<file path="src/rtl/arc4_pkg.sv">
// ARC4 engine shared definitions.
// Holds the top-level phase enum, the printable-ASCII window, the S-array size and the
// per-phase cycle bounds. The bounds are upper limits that the testbench also uses as its
// timeout.
package arc4_pkg;

  typedef enum logic [2:0] {
    StIdle,
    StInit,
    StKsa,
    StPrgaLen,
    StPrga,
    StDone
  } arc4_state_e;

  localparam logic [7:0] ASCII_LO = 8'h20;
  localparam logic [7:0] ASCII_HI = 8'h7E;

  localparam int unsigned S_SIZE = 256;

  localparam int unsigned INIT_CYCLES          = 256;
  localparam int unsigned KSA_CYCLES_PER_ITER  = 6;
  localparam int unsigned PRGA_LEN_CYCLES      = 3;
  localparam int unsigned PRGA_CYCLES_PER_BYTE = 10;
  localparam int unsigned DONE_CYCLES          = 2;

  function automatic logic is_printable(input logic [7:0] b);
    return (b >= ASCII_LO) && (b <= ASCII_HI);
  endfunction

  // Worst-case cycles from the accepting edge to rdy=1 for a message of len bytes.
  function automatic int unsigned run_budget(input int unsigned len);
    return INIT_CYCLES + KSA_CYCLES_PER_ITER * S_SIZE + PRGA_LEN_CYCLES +
           PRGA_CYCLES_PER_BYTE * len + DONE_CYCLES;
  endfunction

endpackage

</file>
<file path="src/rtl/arc4_ksa.sv">
// ARC4 S-array initialisation and key scheduling.
// Owns the S RAM port while busy: first writes S[i]=i for every i, then runs the key
// schedule with a read-i / read-j / write-i / write-j sequence (4 cycles per i).
// Ports:
//   clk, rst      clock, synchronous active-high reset
//   en_i, rdy_o   start request (taken only while rdy_o=1) / idle flag
//   key_i         key, byte 0 in the top byte; latched on accept
//   init_busy_o   high while the S[i]=i fill is running
//   s_addr_o, s_wrdata_o, s_wren_o, s_rddata_i   S RAM port (1-cycle read latency)
module arc4_ksa
  import arc4_pkg::*;
#(
  parameter int unsigned KEY_BYTES = 3
) (
  input  logic                   clk,
  input  logic                   rst,
  input  logic                   en_i,
  input  logic [8*KEY_BYTES-1:0] key_i,
  output logic                   rdy_o,
  output logic                   init_busy_o,
  output logic [7:0]             s_addr_o,
  output logic [7:0]             s_wrdata_o,
  output logic                   s_wren_o,
  input  logic [7:0]             s_rddata_i
);

  localparam int unsigned KW      = (KEY_BYTES > 1) ? $clog2(KEY_BYTES) : 1;
  localparam logic [7:0]  LastIdx = 8'(S_SIZE - 1);

  localparam logic [2:0] KsaIdle  = 3'd0;
  localparam logic [2:0] KsaInit  = 3'd1;
  localparam logic [2:0] KsaRdI   = 3'd2;
  localparam logic [2:0] KsaCalc  = 3'd3;
  localparam logic [2:0] KsaSwapI = 3'd4;
  localparam logic [2:0] KsaSwapJ = 3'd5;

  logic [2:0]             state_q, state_d;
  logic [7:0]             i_q, i_d;
  logic [7:0]             j_q, j_d;
  logic [7:0]             si_q, si_d;
  logic [KW-1:0]          kidx_q, kidx_d;
  logic [8*KEY_BYTES-1:0] key_q, key_d;
  logic [8*KEY_BYTES-1:0] key_sh;
  logic [7:0]             key_byte;

  // Key byte kidx sits kidx bytes below the top; shift it up rather than divide.
  always_comb begin
    key_sh   = key_q << {kidx_q, 3'b000};
    key_byte = key_sh[8*KEY_BYTES-1 -: 8];
  end

  always_comb begin
    state_d    = state_q;
    i_d        = i_q;
    j_d        = j_q;
    si_d       = si_q;
    kidx_d     = kidx_q;
    key_d      = key_q;
    s_addr_o   = '0;
    s_wrdata_o = '0;
    s_wren_o   = 1'b0;
    unique case (state_q)
      KsaIdle: begin
        if (en_i) begin
          key_d   = key_i;
          i_d     = '0;
          state_d = KsaInit;
        end
      end
      KsaInit: begin
        s_addr_o   = i_q;
        s_wrdata_o = i_q;
        s_wren_o   = 1'b1;
        i_d        = i_q + 8'd1;
        if (i_q == LastIdx) begin
          j_d     = '0;
          kidx_d  = '0;
          state_d = KsaRdI;
        end
      end
      KsaRdI: begin
        s_addr_o = i_q;
        state_d  = KsaCalc;
      end
      KsaCalc: begin
        // s_rddata_i holds S[i]; fetch S[j] at the new j.
        si_d     = s_rddata_i;
        j_d      = j_q + s_rddata_i + key_byte;
        s_addr_o = j_d;
        state_d  = KsaSwapI;
      end
      KsaSwapI: begin
        s_addr_o   = i_q;
        s_wrdata_o = s_rddata_i;
        s_wren_o   = 1'b1;
        state_d    = KsaSwapJ;
      end
      KsaSwapJ: begin
        s_addr_o   = j_q;
        s_wrdata_o = si_q;
        s_wren_o   = 1'b1;
        i_d        = i_q + 8'd1;
        kidx_d     = (kidx_q == KW'(KEY_BYTES - 1)) ? '0 : kidx_q + 1'b1;
        state_d    = (i_q == LastIdx) ? KsaIdle : KsaRdI;
      end
      default: state_d = KsaIdle;
    endcase
  end

  always_ff @(posedge clk) begin
    if (rst) begin
      state_q <= KsaIdle;
      i_q     <= '0;
      j_q     <= '0;
      si_q    <= '0;
      kidx_q  <= '0;
      key_q   <= '0;
    end else begin
      state_q <= state_d;
      i_q     <= i_d;
      j_q     <= j_d;
      si_q    <= si_d;
      kidx_q  <= kidx_d;
      key_q   <= key_d;
    end
  end

  assign rdy_o       = (state_q == KsaIdle);
  assign init_busy_o = (state_q == KsaInit);

endmodule

</file>
<file path="src/rtl/arc4_engine.sv">
// ARC4 decryption engine: S init + key schedule (in arc4_ksa), then keystream generation
// over a length-prefixed ciphertext RAM, writing the plaintext RAM and a key_valid flag.
// Optional feature macro: ARC4_VALID_CHECK_EN -- when defined, each plaintext byte is
// checked against the printable ASCII range before it is written; the first failing byte
// is dropped and the run ends early with key_valid=0.
// Ports:
//   clk, rst        clock, synchronous active-high reset
//   en, rdy         start request (taken only while rdy=1) / idle flag
//   key             key, byte 0 = top byte; latched on accept
//   key_valid       result flag, updated when rdy rises, cleared on accept
//   s_*             S RAM port (read latency 1)
//   ct_addr/rddata  ciphertext RAM read port, ct[0] = message length
//   pt_*            plaintext RAM write port
module arc4_engine
  import arc4_pkg::*;
#(
  parameter int unsigned KEY_BYTES = 3
) (
  input  logic                   clk,
  input  logic                   rst,
  input  logic                   en,
  output logic                   rdy,
  input  logic [8*KEY_BYTES-1:0] key,
  output logic                   key_valid,
  output logic [7:0]             s_addr,
  input  logic [7:0]             s_rddata,
  output logic [7:0]             s_wrdata,
  output logic                   s_wren,
  output logic [7:0]             ct_addr,
  input  logic [7:0]             ct_rddata,
  output logic [7:0]             pt_addr,
  output logic [7:0]             pt_wrdata,
  output logic                   pt_wren
);

  // Sub-steps of one PRGA byte.
  localparam logic [2:0] PrgRdI   = 3'd0;
  localparam logic [2:0] PrgRdJ   = 3'd1;
  localparam logic [2:0] PrgSwapI = 3'd2;
  localparam logic [2:0] PrgSwapJ = 3'd3;
  localparam logic [2:0] PrgRdPad = 3'd4;
  localparam logic [2:0] PrgOut   = 3'd5;

  arc4_state_e state_q, state_d;
  logic [2:0]  step_q, step_d;
  logic [7:0]  i_q, i_d, j_q, j_d, k_q, k_d, len_q, len_d;
  logic [7:0]  si_q, si_d, sj_q, sj_d, ct_q, ct_d;
  logic        ok_q, ok_d;
  logic        key_valid_q, key_valid_d;
  logic [7:0]  pt_byte;

  logic        ksa_en, ksa_rdy, ksa_init;
  logic [7:0]  ksa_s_addr, ksa_s_wrdata;
  logic        ksa_s_wren;
  logic [7:0]  prga_s_addr, prga_s_wrdata;
  logic        prga_s_wren;

  arc4_ksa #(
    .KEY_BYTES (KEY_BYTES)
  ) u_ksa (
    .clk         (clk),
    .rst         (rst),
    .en_i        (ksa_en),
    .key_i       (key),
    .rdy_o       (ksa_rdy),
    .init_busy_o (ksa_init),
    .s_addr_o    (ksa_s_addr),
    .s_wrdata_o  (ksa_s_wrdata),
    .s_wren_o    (ksa_s_wren),
    .s_rddata_i  (s_rddata)
  );

  always_comb begin
    state_d       = state_q;
    step_d        = step_q;
    i_d           = i_q;
    j_d           = j_q;
    k_d           = k_q;
    len_d         = len_q;
    si_d          = si_q;
    sj_d          = sj_q;
    ct_d          = ct_q;
    ok_d          = ok_q;
    key_valid_d   = key_valid_q;
    ksa_en        = 1'b0;
    prga_s_addr   = '0;
    prga_s_wrdata = '0;
    prga_s_wren   = 1'b0;
    ct_addr       = '0;
    pt_addr       = '0;
    pt_wrdata     = '0;
    pt_wren       = 1'b0;
    pt_byte       = '0;
    unique case (state_q)
      StIdle: begin
        if (en) begin
          ksa_en      = 1'b1;
          key_valid_d = 1'b0;
          state_d     = StInit;
        end
      end
      StInit: begin
        if (!ksa_init) state_d = StKsa;
      end
      StKsa: begin
        if (ksa_rdy) begin
          step_d  = '0;
          state_d = StPrgaLen;
        end
      end
      StPrgaLen: begin
        if (step_q == '0) begin
          ct_addr = '0;
          step_d  = 3'd1;
        end else begin
          pt_wren   = 1'b1;
          pt_wrdata = ct_rddata;
          len_d     = ct_rddata;
          k_d       = 8'd1;
          i_d       = '0;
          j_d       = '0;
          ok_d      = 1'b1;
          step_d    = PrgRdI;
          state_d   = (ct_rddata == 8'd0) ? StDone : StPrga;
        end
      end
      StPrga: begin
        unique case (step_q)
          PrgRdI: begin
            i_d         = i_q + 8'd1;
            prga_s_addr = i_d;
            ct_addr     = k_q;
            step_d      = PrgRdJ;
          end
          PrgRdJ: begin
            si_d        = s_rddata;
            ct_d        = ct_rddata;
            j_d         = j_q + s_rddata;
            prga_s_addr = j_d;
            step_d      = PrgSwapI;
          end
          PrgSwapI: begin
            sj_d          = s_rddata;
            prga_s_addr   = i_q;
            prga_s_wrdata = s_rddata;
            prga_s_wren   = 1'b1;
            step_d        = PrgSwapJ;
          end
          PrgSwapJ: begin
            prga_s_addr   = j_q;
            prga_s_wrdata = si_q;
            prga_s_wren   = 1'b1;
            step_d        = PrgRdPad;
          end
          PrgRdPad: begin
            // Post-swap S[i]+S[j] equals the pre-swap sum, so the held copies suffice.
            prga_s_addr = si_q + sj_q;
            step_d      = PrgOut;
          end
          PrgOut: begin
            pt_byte = s_rddata ^ ct_q;
`ifdef ARC4_VALID_CHECK_EN
            if (!is_printable(pt_byte)) begin
              ok_d    = 1'b0;
              state_d = StDone;
            end else
`endif
            begin
              pt_wren   = 1'b1;
              pt_addr   = k_q;
              pt_wrdata = pt_byte;
              if (k_q == len_q) begin
                state_d = StDone;
              end else begin
                k_d    = k_q + 8'd1;
                step_d = PrgRdI;
              end
            end
          end
          default: step_d = PrgRdI;
        endcase
      end
      StDone: begin
        key_valid_d = ok_q;
        state_d     = StIdle;
      end
      default: state_d = StIdle;
    endcase
  end

  // The KSA block drives the S port only during INIT/KSA; it is idle (all zero) otherwise.
  always_comb begin
    if (state_q == StInit || state_q == StKsa) begin
      s_addr   = ksa_s_addr;
      s_wrdata = ksa_s_wrdata;
      s_wren   = ksa_s_wren;
    end else begin
      s_addr   = prga_s_addr;
      s_wrdata = prga_s_wrdata;
      s_wren   = prga_s_wren;
    end
  end

  always_ff @(posedge clk) begin
    if (rst) begin
      state_q     <= StIdle;
      step_q      <= '0;
      i_q         <= '0;
      j_q         <= '0;
      k_q         <= '0;
      len_q       <= '0;
      si_q        <= '0;
      sj_q        <= '0;
      ct_q        <= '0;
      ok_q        <= 1'b0;
      key_valid_q <= 1'b0;
    end else begin
      state_q     <= state_d;
      step_q      <= step_d;
      i_q         <= i_d;
      j_q         <= j_d;
      k_q         <= k_d;
      len_q       <= len_d;
      si_q        <= si_d;
      sj_q        <= sj_d;
      ct_q        <= ct_d;
      ok_q        <= ok_d;
      key_valid_q <= key_valid_d;
    end
  end

  assign rdy       = (state_q == StIdle);
  assign key_valid = key_valid_q;

endmodule

</file>
<file path="config.mk">
export PLATFORM = ihp-sg13g2
export DESIGN_NAME = arc4_engine
export DESIGN_NICKNAME = d
export VERILOG_FILES = /design/src/rtl/arc4_pkg.sv /design/src/rtl/arc4_ksa.sv /design/src/rtl/arc4_engine.sv
export SDC_FILE = /design/constraint.sdc
export NUM_CORES = 1
export LEC_CHECK = 0
export BUFFER_PORTS_ARGS = -buffer_cell sg13g2_buf_4
export CORE_UTILIZATION = 53
export CTS_CLUSTER_DIAMETER = 150
export CTS_CLUSTER_SIZE = 7
export DETAILED_ROUTE_END_ITERATION = 7
export PLACE_DENSITY = 0.73
export SLEW_MARGIN = 30
export SYNTH_ARGS = -nofsm -noshare
export SYNTH_HDL_FRONTEND = slang
export SYNTH_HIERARCHICAL = 1
export SYNTH_SLANG_ARGS = --single-unit
</file>
<file path="constraint.sdc">
create_clock -name clk -period 2.8 [get_ports clk]
set_input_delay 0.14 -clock clk [delete_from_list [all_inputs] [get_ports clk]]
set_output_delay 0.14 -clock clk [all_outputs]
set_load 0.01 [all_outputs]
</file>
==> results.json, run 1 <==
{
  "outcome": "finished with violations",
  "violations": "fanout limit, setup timing",
  "grt_max_degree": 17,
  "synth_comb_area_leader": "simple AND/OR/NAND/NOR gates",
  "yosysTopAreaCellShare": 0.3644,
  "viasPerCell": 6.063,
  "peakVddDrop_v": 0.006926,
  "wire_per_inst_um": 25.06,
  "yosysWarnings": 4,
  "fmax_ghz": 0.3496,
  "ys_seq_area_frac": 0.3644,
  "hold_viol_final": 0,
  "crit_chain": "mux2_2 > a22oi_1 > buf_2 > nor2b_2 > o21ai_1 > nor2_1 > a221oi_1 > buf_2 > a21oi_2 > o21ai_1 > nand2_2 > xnor2_1 > o21ai_1 > a22oi_1 > and2_1 > o21ai_1 > buf_4",
  "wirelength_mm": 36.70,
  "drive_gt1_frac": 0.1168,
  "post-route-period-util": 1.022,
  "numCtsBuffers": 49,
  "final_cell_mix": "192 x nand2_1, 126 x a21oi_1, 117 x tiehi",
  "grt_pass1_vias": 8670,
  "synth_seq_cells": 117,
  "die_area_mm2": 0.04297,
  "layout_setup_ws_ns": -0.06047,
  "cp_max_fo": 7,
  "area_delta_synth_final_pct": 26.50,
  "num_vias": 8876,
  "relSlewSlack": 0.7950,
  "power.density_mw_per_mm2": 273.9,
  "syn_area_per_cell_um2": 13.61,
  "path_class": "flop to output pin",
  "port_buffers": 86,
  "cts.path.max_buffers": 3,
  "skew_ns": 0.006056,
  "root_buffer": "buf_8",
  "start_kind": "flop",
  "crit_path_frequent_cell": "o21ai_1",
  "final_net_count": 1498,
  "io_pins": 87,
  "antenna_cells": 0,
  "p_leak_nw": 715.4,
  "stdcell_count": 1464,
  "die_h_um": 207.3,
  "tightest_slew_ns": 0.5140,
  "drv_fanout": 1,
  "synth_compound_area_frac": 0.1949,
  "yosys.area_share.simple": 0.2562,
  "clk_transition_reported_paths_ns": 0.02,
  "place_congestion": 0.5347,
  "cts_tree": "done",
  "setup-violations-final": 3,
  "detail-route-antenna-nets": 0,
  "muxShareOfSynthArea": 0.03749,
  "drc_errors": 0,
  "dr.pass1.iters": 5,
  "cts.sinks": 117,
  "hp-class": "primary input to flop",
  "insertion_delay_ns": 0.37,
  "ys.flop_type": "dfrbpq_1",
  "netlist_instances": 1156,
  "grtUsageTotal": 0.1146,
  "core_area_mm2": 0.02923,
  "period_needed_ns": 2.860,
  "start_util": 0.5382,
  "grt_antenna_before_repair": 0,
  "cts_max_level": 5,
  "hpwl_mm": 27.61,
  "row_count": 45,
  "end_kind": "output pin",
  "maxCapViolations": 0,
  "max_stage_delay_ns": 0.22,
  "tapCellCount": 0,
  "slowest_stage": "dfrbpq_2",
  "slew_viol_final": 0,
  "synth.cell_area_mm2": 0.01573,
  "rsz0062_at_grt": "true",
  "fp.dieW_um": 207.3,
  "pre_cts_slack_ns": 0.1708,
  "yosysUniqueCellTypes": 39,
  "gr-total-overflow": 0,
  "synthXorXnorAreaFrac": 0.07106,
  "layout_commonest_cell": "nand2_1",
  "grt_pass1_wl_mm": 57.23,
  "ys_top_cells_by_area": "dfrbpq_1 36%, nand2_1 8.9%, a21oi_1 7.4%",
  "dp.cells": 1344,
  "drt-initial-drc-count": 517,
  "yosysTopAreaCell": "dfrbpq_1",
  "cp.arrival_ns": 2.72,
  "cp.required_ns": 2.66
}
critical path: cells and delay by family, from the launching register on:
kind	cells	cell delay, ns
mux	1	0.20
xor+xnor	1	0.12
simple gates	4	0.32
buf+inv	3	0.41
compound gates	8	1.10
flops	1	0.22
state kept, by name, indices dropped and copies added (netlist names):
signal / flops
ct_q: 8
i_q: 8
j_q: 8
k_q: 8
key_valid: 1
len_q: 8
ok_q: 1
si_q: 8
sj_q: 8
state_q: 3
step_q: 3
u_ksa/i_q: 8
u_ksa/j_q: 8
u_ksa/key_q: 24
u_ksa/kidx_q: 2
u_ksa/si_q: 8
u_ksa/state_q: 3
where the power goes:
part	total [mW]	switching [mW]	internal, mW
Clock	2.40	0.695	1.70
Sequential	2.38	0.0305	2.35
Combinational	0.668	0.391	0.276
Total	5.45	1.12	4.33
stage by stage:
step / TNS (ns) / total power [mW] / utilization / area, µm² / hold slack [ns]
6_report: -0.1583 / 5.450 / 0.6808 / 19900 / 0.03974
5_1_grt: -1.047 / 5.625 / 0.6808 / 19900 / 0.02499
4_1_cts: 0 / 5.439 / 0.6765 / 19770 / 0.01382
3_5_place_dp: 0 / 3.005 / 0.5994 / 17520 / 0.2892
3_3_place_gp: 0 / 2.997 / 0.5994 / 17520 / 0.2861
2_1_floorplan: 0 / 2.832 / - / 16570 / 0.2458
layout make-up:
| cell class | instances | area (µm²) |
|---|---|---|
| inverter | 33 | 183.3 |
| timing repair buffer | 243 | 2742 |
| multi-input combinational | 894 | 8827 |
| clock buffer | 49 | 1504 |
| fill | 1432 | 9330 |
| clock inverter | 11 | 59.88 |
| tie | 117 | 849.1 |
| sequential | 117 | 5735 |
timing repair:
item,CTS,global route
endpoints found under the setup margin,3,3
endpoints found under the hold margin,47,0
pin swaps,10,19
resized for setup,4,9
hold buffers,37,0
setup buffers,10,13
worst paths after layout:
path,from,to,slack [ns],cells after the start
worst max register to register,u_ksa/kidx_q[1],u_ksa/j_q[6],0.64,14
worst max-delay path,u_ksa/kidx_q[1],s_addr[7],-0.06,17
worst min-delay path,en,key_valid,0.04,4
worst min register to register,ok_q,ok_q,0.30,2
cell families (layout without fill, tap and decap cells):
logic type / after synthesis / in the layout
DFF: 117 / 117
and+or+nand+nor: 480 / 480
muxes: 31 / 31
xor gates and xnor gates: 77 / 77
buffers and inverters: 143 / 336
other: 2 / 117
AOI/OAI and AO/OA: 306 / 306
routing by layer:
layer	vias to the layer above	wire length (µm)	GRT usage
Metal1	4523	-	-
Metal2	4029	18320	0.2777
Metal3	318	16540	0.1866
Metal4	6	1800	0.003210
Metal5	-	34	0
synthesized netlist by cell type, types with 6 or more instances:
cell,number
a22oi_1,55
inv_1,32
buf_1,87
a21o_1,23
o21ai_1,80
buf_2,12
xor2_1,26
nand4_1,9
nand3_1,19
nor4_1,12
or2_1,20
and2_1,43
nor2_2,6
and3_1,8
a21oi_1,128
mux2_1,26
xnor2_1,51
nand2b_1,14
nor2_1,86
a221oi_1,17
nand2_1,193
nor3_1,31
dfrbpq_1,117
nor2b_1,20
No activity file was read; power rests on OpenSTA's default activity.
==> run 2: changes to the inputs <==
REMOVE_ABC_BUFFERS = 1   (was default)
==> results.json, run 2 (synthesis gave the netlist of run 1 again) <==
{
  "viasPerCell": 6.039,
  "start_kind": "flop",
  "cp_max_fo": 7,
  "largest_register": "u_ksa/key_q",
  "tightest_slew_ns": 0.4535,
  "hold_viol_final": 0,
  "wire_per_inst_um": 24.51,
  "critPathTopFamily": "compound AO/OA/AOI/OAI gates",
  "final_cell_mix": "192 x nand2_1, 126 x a21oi_1, 118 x buf_1",
  "detail-route-antenna-nets": 0,
  "io_pins": 87,
  "grtUsageTotal": 0.1122,
  "crit_start": "u_ksa/kidx_q[1]",
  "seq_power_share": 0.438,
  "start_util": 0.5382,
  "num_vias": 8871,
  "internal-power_mw": 4.333,
  "cts_tree": "done",
  "wirelength_mm": 36.01,
  "antenna_cells": 0,
  "pre_cts_slack_ns": 0.1488,
  "hold_start": "en",
  "grt_antenna_before_repair": 0,
  "path_class": "flop to output pin",
  "slowest_stage": "dfrbpq_2",
  "die_h_um": 207.3,
  "drv_fanout": 1,
  "fp.dieW_um": 207.3,
  "cp.required_ns": 2.66,
  "cp.arrival_ns": 2.72,
  "root_buffer": "buf_8",
  "place_congestion": 0.4994,
  "layout_setup_ws_ns": -0.05759,
  "p_leak_nw": 704.3,
  "reg2reg_from": "u_ksa/kidx_q[1]",
  "core_area_mm2": 0.02923,
  "final_util": 0.6818,
  "crit_chain": "mux2_2 > a221oi_1 > a21oi_2 > o21ai_1 > nand2_1 > a221oi_1 > buf_2 > a21oi_2 > o21ai_1 > nand2_2 > xnor2_1 > o21ai_1 > a22oi_1 > and2_1 > o21ai_1 > buf_4",
  "port_buffers": 86,
  "clock_power_share": 0.440,
  "layout_commonest_cell": "nand2_1",
  "rsz0062_at_grt": "true",
  "relSlewSlack": 0.8191,
  "swShare": 0.2036,
  "gr-total-overflow": 0,
  "final_net_count": 1503,
  "die_area_mm2": 0.04297,
  "end_kind": "output pin",
  "cts_max_level": 5,
  "p_switching_mw": 1.108,
  "violations": "fanout limit, setup timing",
  "largest_reg_flops": 24,
  "clk_transition_reported_paths_ns": 0.02,
  "hpwl_mm": 26.89,
  "grt_pass1_wl_mm": 56.25,
  "area_delta_synth_final_pct": 26.68,
  "skew_ns": 0.01080,
  "dr.pass1.iters": 5,
  "grt_pass1_vias": 8694,
  "crit_path_frequent_cell": "o21ai_1",
  "cts.sinks": 117,
  "period_needed_ns": 2.858,
  "drc_errors": 0,
  "drt-initial-drc-count": 452,
  "row_count": 45,
  "setup-violations-final": 4,
  "insertion_delay_ns": 0.37,
  "outcome": "finished with violations",
  "total_power_mw": 5.442,
  "tapCellCount": 0,
  "numCtsBuffers": 49,
  "comb_power_share": 0.122,
  "slew_viol_final": 0,
  "cts.path.max_buffers": 3,
  "hp-class": "primary input to flop",
  "post-route-period-util": 1.021,
  "peakVddDrop_v": 0.004555,
  "hold_ws_ns": 0.04195,
  "crit_buf_inv": 2,
  "grt_max_degree": 17,
  "maxCapViolations": 0,
  "drive_gt1_frac": 0.1157,
  "max_stage_delay_ns": 0.23,
  "fmax_ghz": 0.3499,
  "power.density_mw_per_mm2": 273.1
}
-- run 2: power groups by stage --
stage | clock network (mW) | registers, mW | logic [mW]
floorplan | 0 | 2.42 | 0.354
global placement | 0 | 2.40 | 0.588
detailed placement | 0 | 2.40 | 0.599
CTS | 2.41 | 2.38 | 0.642
global route | 2.50 | 2.39 | 0.729
finish | 2.40 | 2.38 | 0.663
-- run 2: stage by stage --
| stage | instance area (µm²) | std cells | setup TNS (ns) |
|---|---|---|---|
| 2_1_floorplan | 15570 | 1161 | 0 |
| 3_3_place_gp | 17490 | 1340 | 0 |
| 3_5_place_dp | 17490 | 1340 | 0 |
| 4_1_cts | 19840 | 1458 | -0.008106 |
| 5_1_grt | 19930 | 1469 | -1.010 |
| 6_report | 19930 | 1469 | -0.1579 |
-- run 2: final timing paths --
check,endpoint,slack (ns),cells past startpoint
setup / recovery,s_addr[7],-0.06,16
hold / removal,key_valid,0.04,4
setup reg to reg,u_ksa/j_q[6],0.50,13
hold reg to reg,u_ksa/si_q[0],0.29,2
-- run 2: repair_timing --
item                                    4_1_cts  5_1_grt
endpoints found under the setup margin        3        4
hold endpoints to repair                     46        0
gates resized for setup                       9        2
setup buffers                                21       11
pin swaps                                    17       16
hold buffers                                 37        0
-- run 2: area by class of cell --
class	instances	area [µm²]
Multi-Input combinational cell	894	8825
Timing Repair Buffer	248	2772
Fill cell	1485	9302
Clock inverter	11	59.88
Tie cell	117	849.1
Inverter	33	181.4
Clock buffer	49	1504
Sequential cell	117	5735
-- run 2: per-layer routing --
metal   wire (µm)  GRT usage  share of wire
Metal2      17860     0.2687           0.50
Metal5         17          0        0.00047
Metal4       1532   0.001657          0.043
Metal3      16600     0.1862           0.46
-- run 2: worst register-to-register path: stages, from the launching register on --
cell	delay, ns
dfrbpq_2	0.23
mux2_2	0.23
a221oi_1	0.23
a21oi_2	0.09
o21ai_1	0.17
nand2_1	0.09
a221oi_1	0.22
nand3_1	0.21
mux2_1	0.18
nand4_1	0.14
mux2_2	0.18
buf_1	0.07
buf_1	0.07
a21oi_2	0.06
==> run 3: changes to the inputs <==
CTS_CLUSTER_SIZE = 4   (was 7)
clock period = 3.1 ns   (was 2.8 ns; I/O delays follow)
==> results.json, run 3 (synthesis gave the netlist of run 1 again) <==
{
  "cts.sinks": 117,
  "final_util": 0.6782,
  "final_cell_mix": "193 x nand2_1, 128 x a21oi_1, 117 x tiehi",
  "clk_transition_reported_paths_ns": 0.03,
  "setup-violations-final": 0,
  "num_vias": 8742,
  "reg2reg_depth": 16,
  "insertion_delay_ns": 0.37,
  "dp.cells": 1340,
  "rrSetupSlack_ns": 0.80,
  "viasPerCell": 5.996,
  "final_net_count": 1492,
  "violations": "fanout limit",
  "die_h_um": 207.3,
  "reg2reg_to": "u_ksa/j_q[6]",
  "hold_viol_final": 0,
  "hp-class": "primary input to flop",
  "path_class": "flop to output pin",
  "outcome": "finished with violations",
  "crit_chain": "buf_8 > mux2_1 > a221oi_1 > buf_2 > nor2_2 > o21ai_1 > buf_1 > a22oi_1 > o21ai_1 > buf_1 > a21oi_2 > o21ai_1 > nand2_2 > xnor2_1 > o21ai_1 > a22oi_1 > and2_1 > o21ai_1 > buf_4",
  "max_stage_delay_ns": 0.22,
  "cts.path.max_buffers": 3,
  "fp.dieW_um": 207.3,
  "slew_viol_final": 0,
  "cts_max_level": 5,
  "drv_fanout": 1,
  "peakVddDrop_v": 0.003970,
  "grtUsageTotal": 0.1107,
  "grt_antenna_before_repair": 0,
  "wirelength_mm": 35.64,
  "hpwl_mm": 26.92,
  "crit_buf_inv": 5,
  "cp.required_ns": 2.94,
  "stdcell_count": 1458,
  "total_power_mw": 4.902,
  "end_kind": "output pin",
  "start_kind": "flop",
  "reg2reg_from": "u_ksa/kidx_q[1]",
  "drc_errors": 0,
  "cp.arrival_ns": 2.78,
  "wire_per_inst_um": 24.44,
  "cp_max_fo": 7,
  "holdPathStages": 3,
  "die_area_mm2": 0.04297,
  "fmax_ghz": 0.3405,
  "crit_path_frequent_cell": "o21ai_1",
  "slowest_stage": "dfrbpq_2",
  "root_buffer": "buf_8",
  "gr-total-overflow": 0,
  "dr.pass1.iters": 5,
  "grt_max_degree": 17,
  "tapCellCount": 0,
  "antenna_cells": 0,
  "io_pins": 87,
  "numCtsBuffers": 49,
  "min_to": "u_ksa/si_q[4]",
  "detail-route-antenna-nets": 0,
  "period_needed_ns": 2.937,
  "cts_tree": "done",
  "largest_register": "u_ksa/key_q",
  "drt-initial-drc-count": 558,
  "relSlewSlack": 0.8272,
  "drive_gt1_frac": 0.1125,
  "p_leak_nw": 707.2,
  "port_buffers": 86,
  "tightest_slew_ns": 0.4333,
  "skew_ns": 0.005987,
  "critPathTopFamily": "compound AO/OA/AOI/OAI gates",
  "maxCapViolations": 0,
  "hold_ws_ns": 0.02233,
  "row_count": 45,
  "layout_commonest_cell": "nand2_1",
  "post-route-period-util": 0.9474,
  "grt_pass1_wl_mm": 55.86,
  "place_congestion": 0.5003,
  "power.density_mw_per_mm2": 247.3,
  "largest_reg_flops": 24,
  "hold_start": "s_rddata[4]",
  "fillers": 1486,
  "area_delta_synth_final_pct": 26.02,
  "start_util": 0.5382,
  "grt_pass1_vias": 8636,
  "core_area_mm2": 0.02923
}
-- run 3: worst max-delay path by stage --
| stage | from | end | slack, ns | cells after the start |
|---|---|---|---|---|
| after floorplan | u_ksa/kidx_q[1] | s_addr[6] | 0.61 | 13 |
| after global placement | u_ksa/kidx_q[1] | s_addr[6] | 0.39 | 15 |
| after detailed placement | u_ksa/kidx_q[1] | s_addr[6] | 0.28 | 15 |
| after CTS | u_ksa/kidx_q[1] | s_addr[6] | 0.002 | 15 |
| after global routing | u_ksa/kidx_q[1] | s_addr[6] | -0.06 | 19 |
| final | u_ksa/kidx_q[1] | s_addr[7] | 0.16 | 19 |
-- run 3: per-layer routing --
metal | up-vias | global-route usage | wire length (µm)
Metal1 | 4511 | - | -
Metal4 | 3 | 0 | 1418
Metal2 | 3977 | 0.2647 | 17760
Metal3 | 251 | 0.1856 | 16420
Metal5 | - | 0 | 38
-- run 3: stage by stage --
step	worst slack, ns	area, µm²	TNS (ns)
global placement	0.3925	17490	0
finish	0.1630	19820	0
floorplan	0.6146	15570	0
global route	-0.06275	19820	-0.1144
detailed placement	0.2831	17490	0
CTS	0.002071	19650	0
-- run 3: cell type report --
cell class	instances	area, µm²	area share
flip-flops and latches	117	5734	0.2892
multi-input cells	894	8809	0.4444
tie cells	117	849.1	0.04283
inverters	33	181.4	0.009152
clock buffers	49	1504	0.07587
repair buffers	237	2687	0.1355
clock inverters	11	59.88	0.003020
-- run 3: report_power, final --
part / internal, mW / switching (mW) / total [mW]
Combinational: 0.244 / 0.339 / 0.583
Sequential: 2.13 / 0.0303 / 2.16
Clock: 1.54 / 0.624 / 2.16
-- run 3: tightest hold or removal path: cells and delay by family --
kind,cells,cell delay [ns]
buffers and inverters,1,0.10
AND/OR/NAND/NOR,1,0.04
AO/OA/AOI/OAI,1,0.05
-- run 3: what timing repair did --
| item | in CTS | in global routing |
|---|---|---|
| resized for setup | 2 | 6 |
| setup buffers | 2 | 21 |
| hold buffers | 35 | 0 |
| gates cloned | 0 | 0 |
| setup endpoints to repair | 2 | 3 |
| pin swaps | 4 | 14 |
| endpoints found under the hold margin | 43 | 0 |
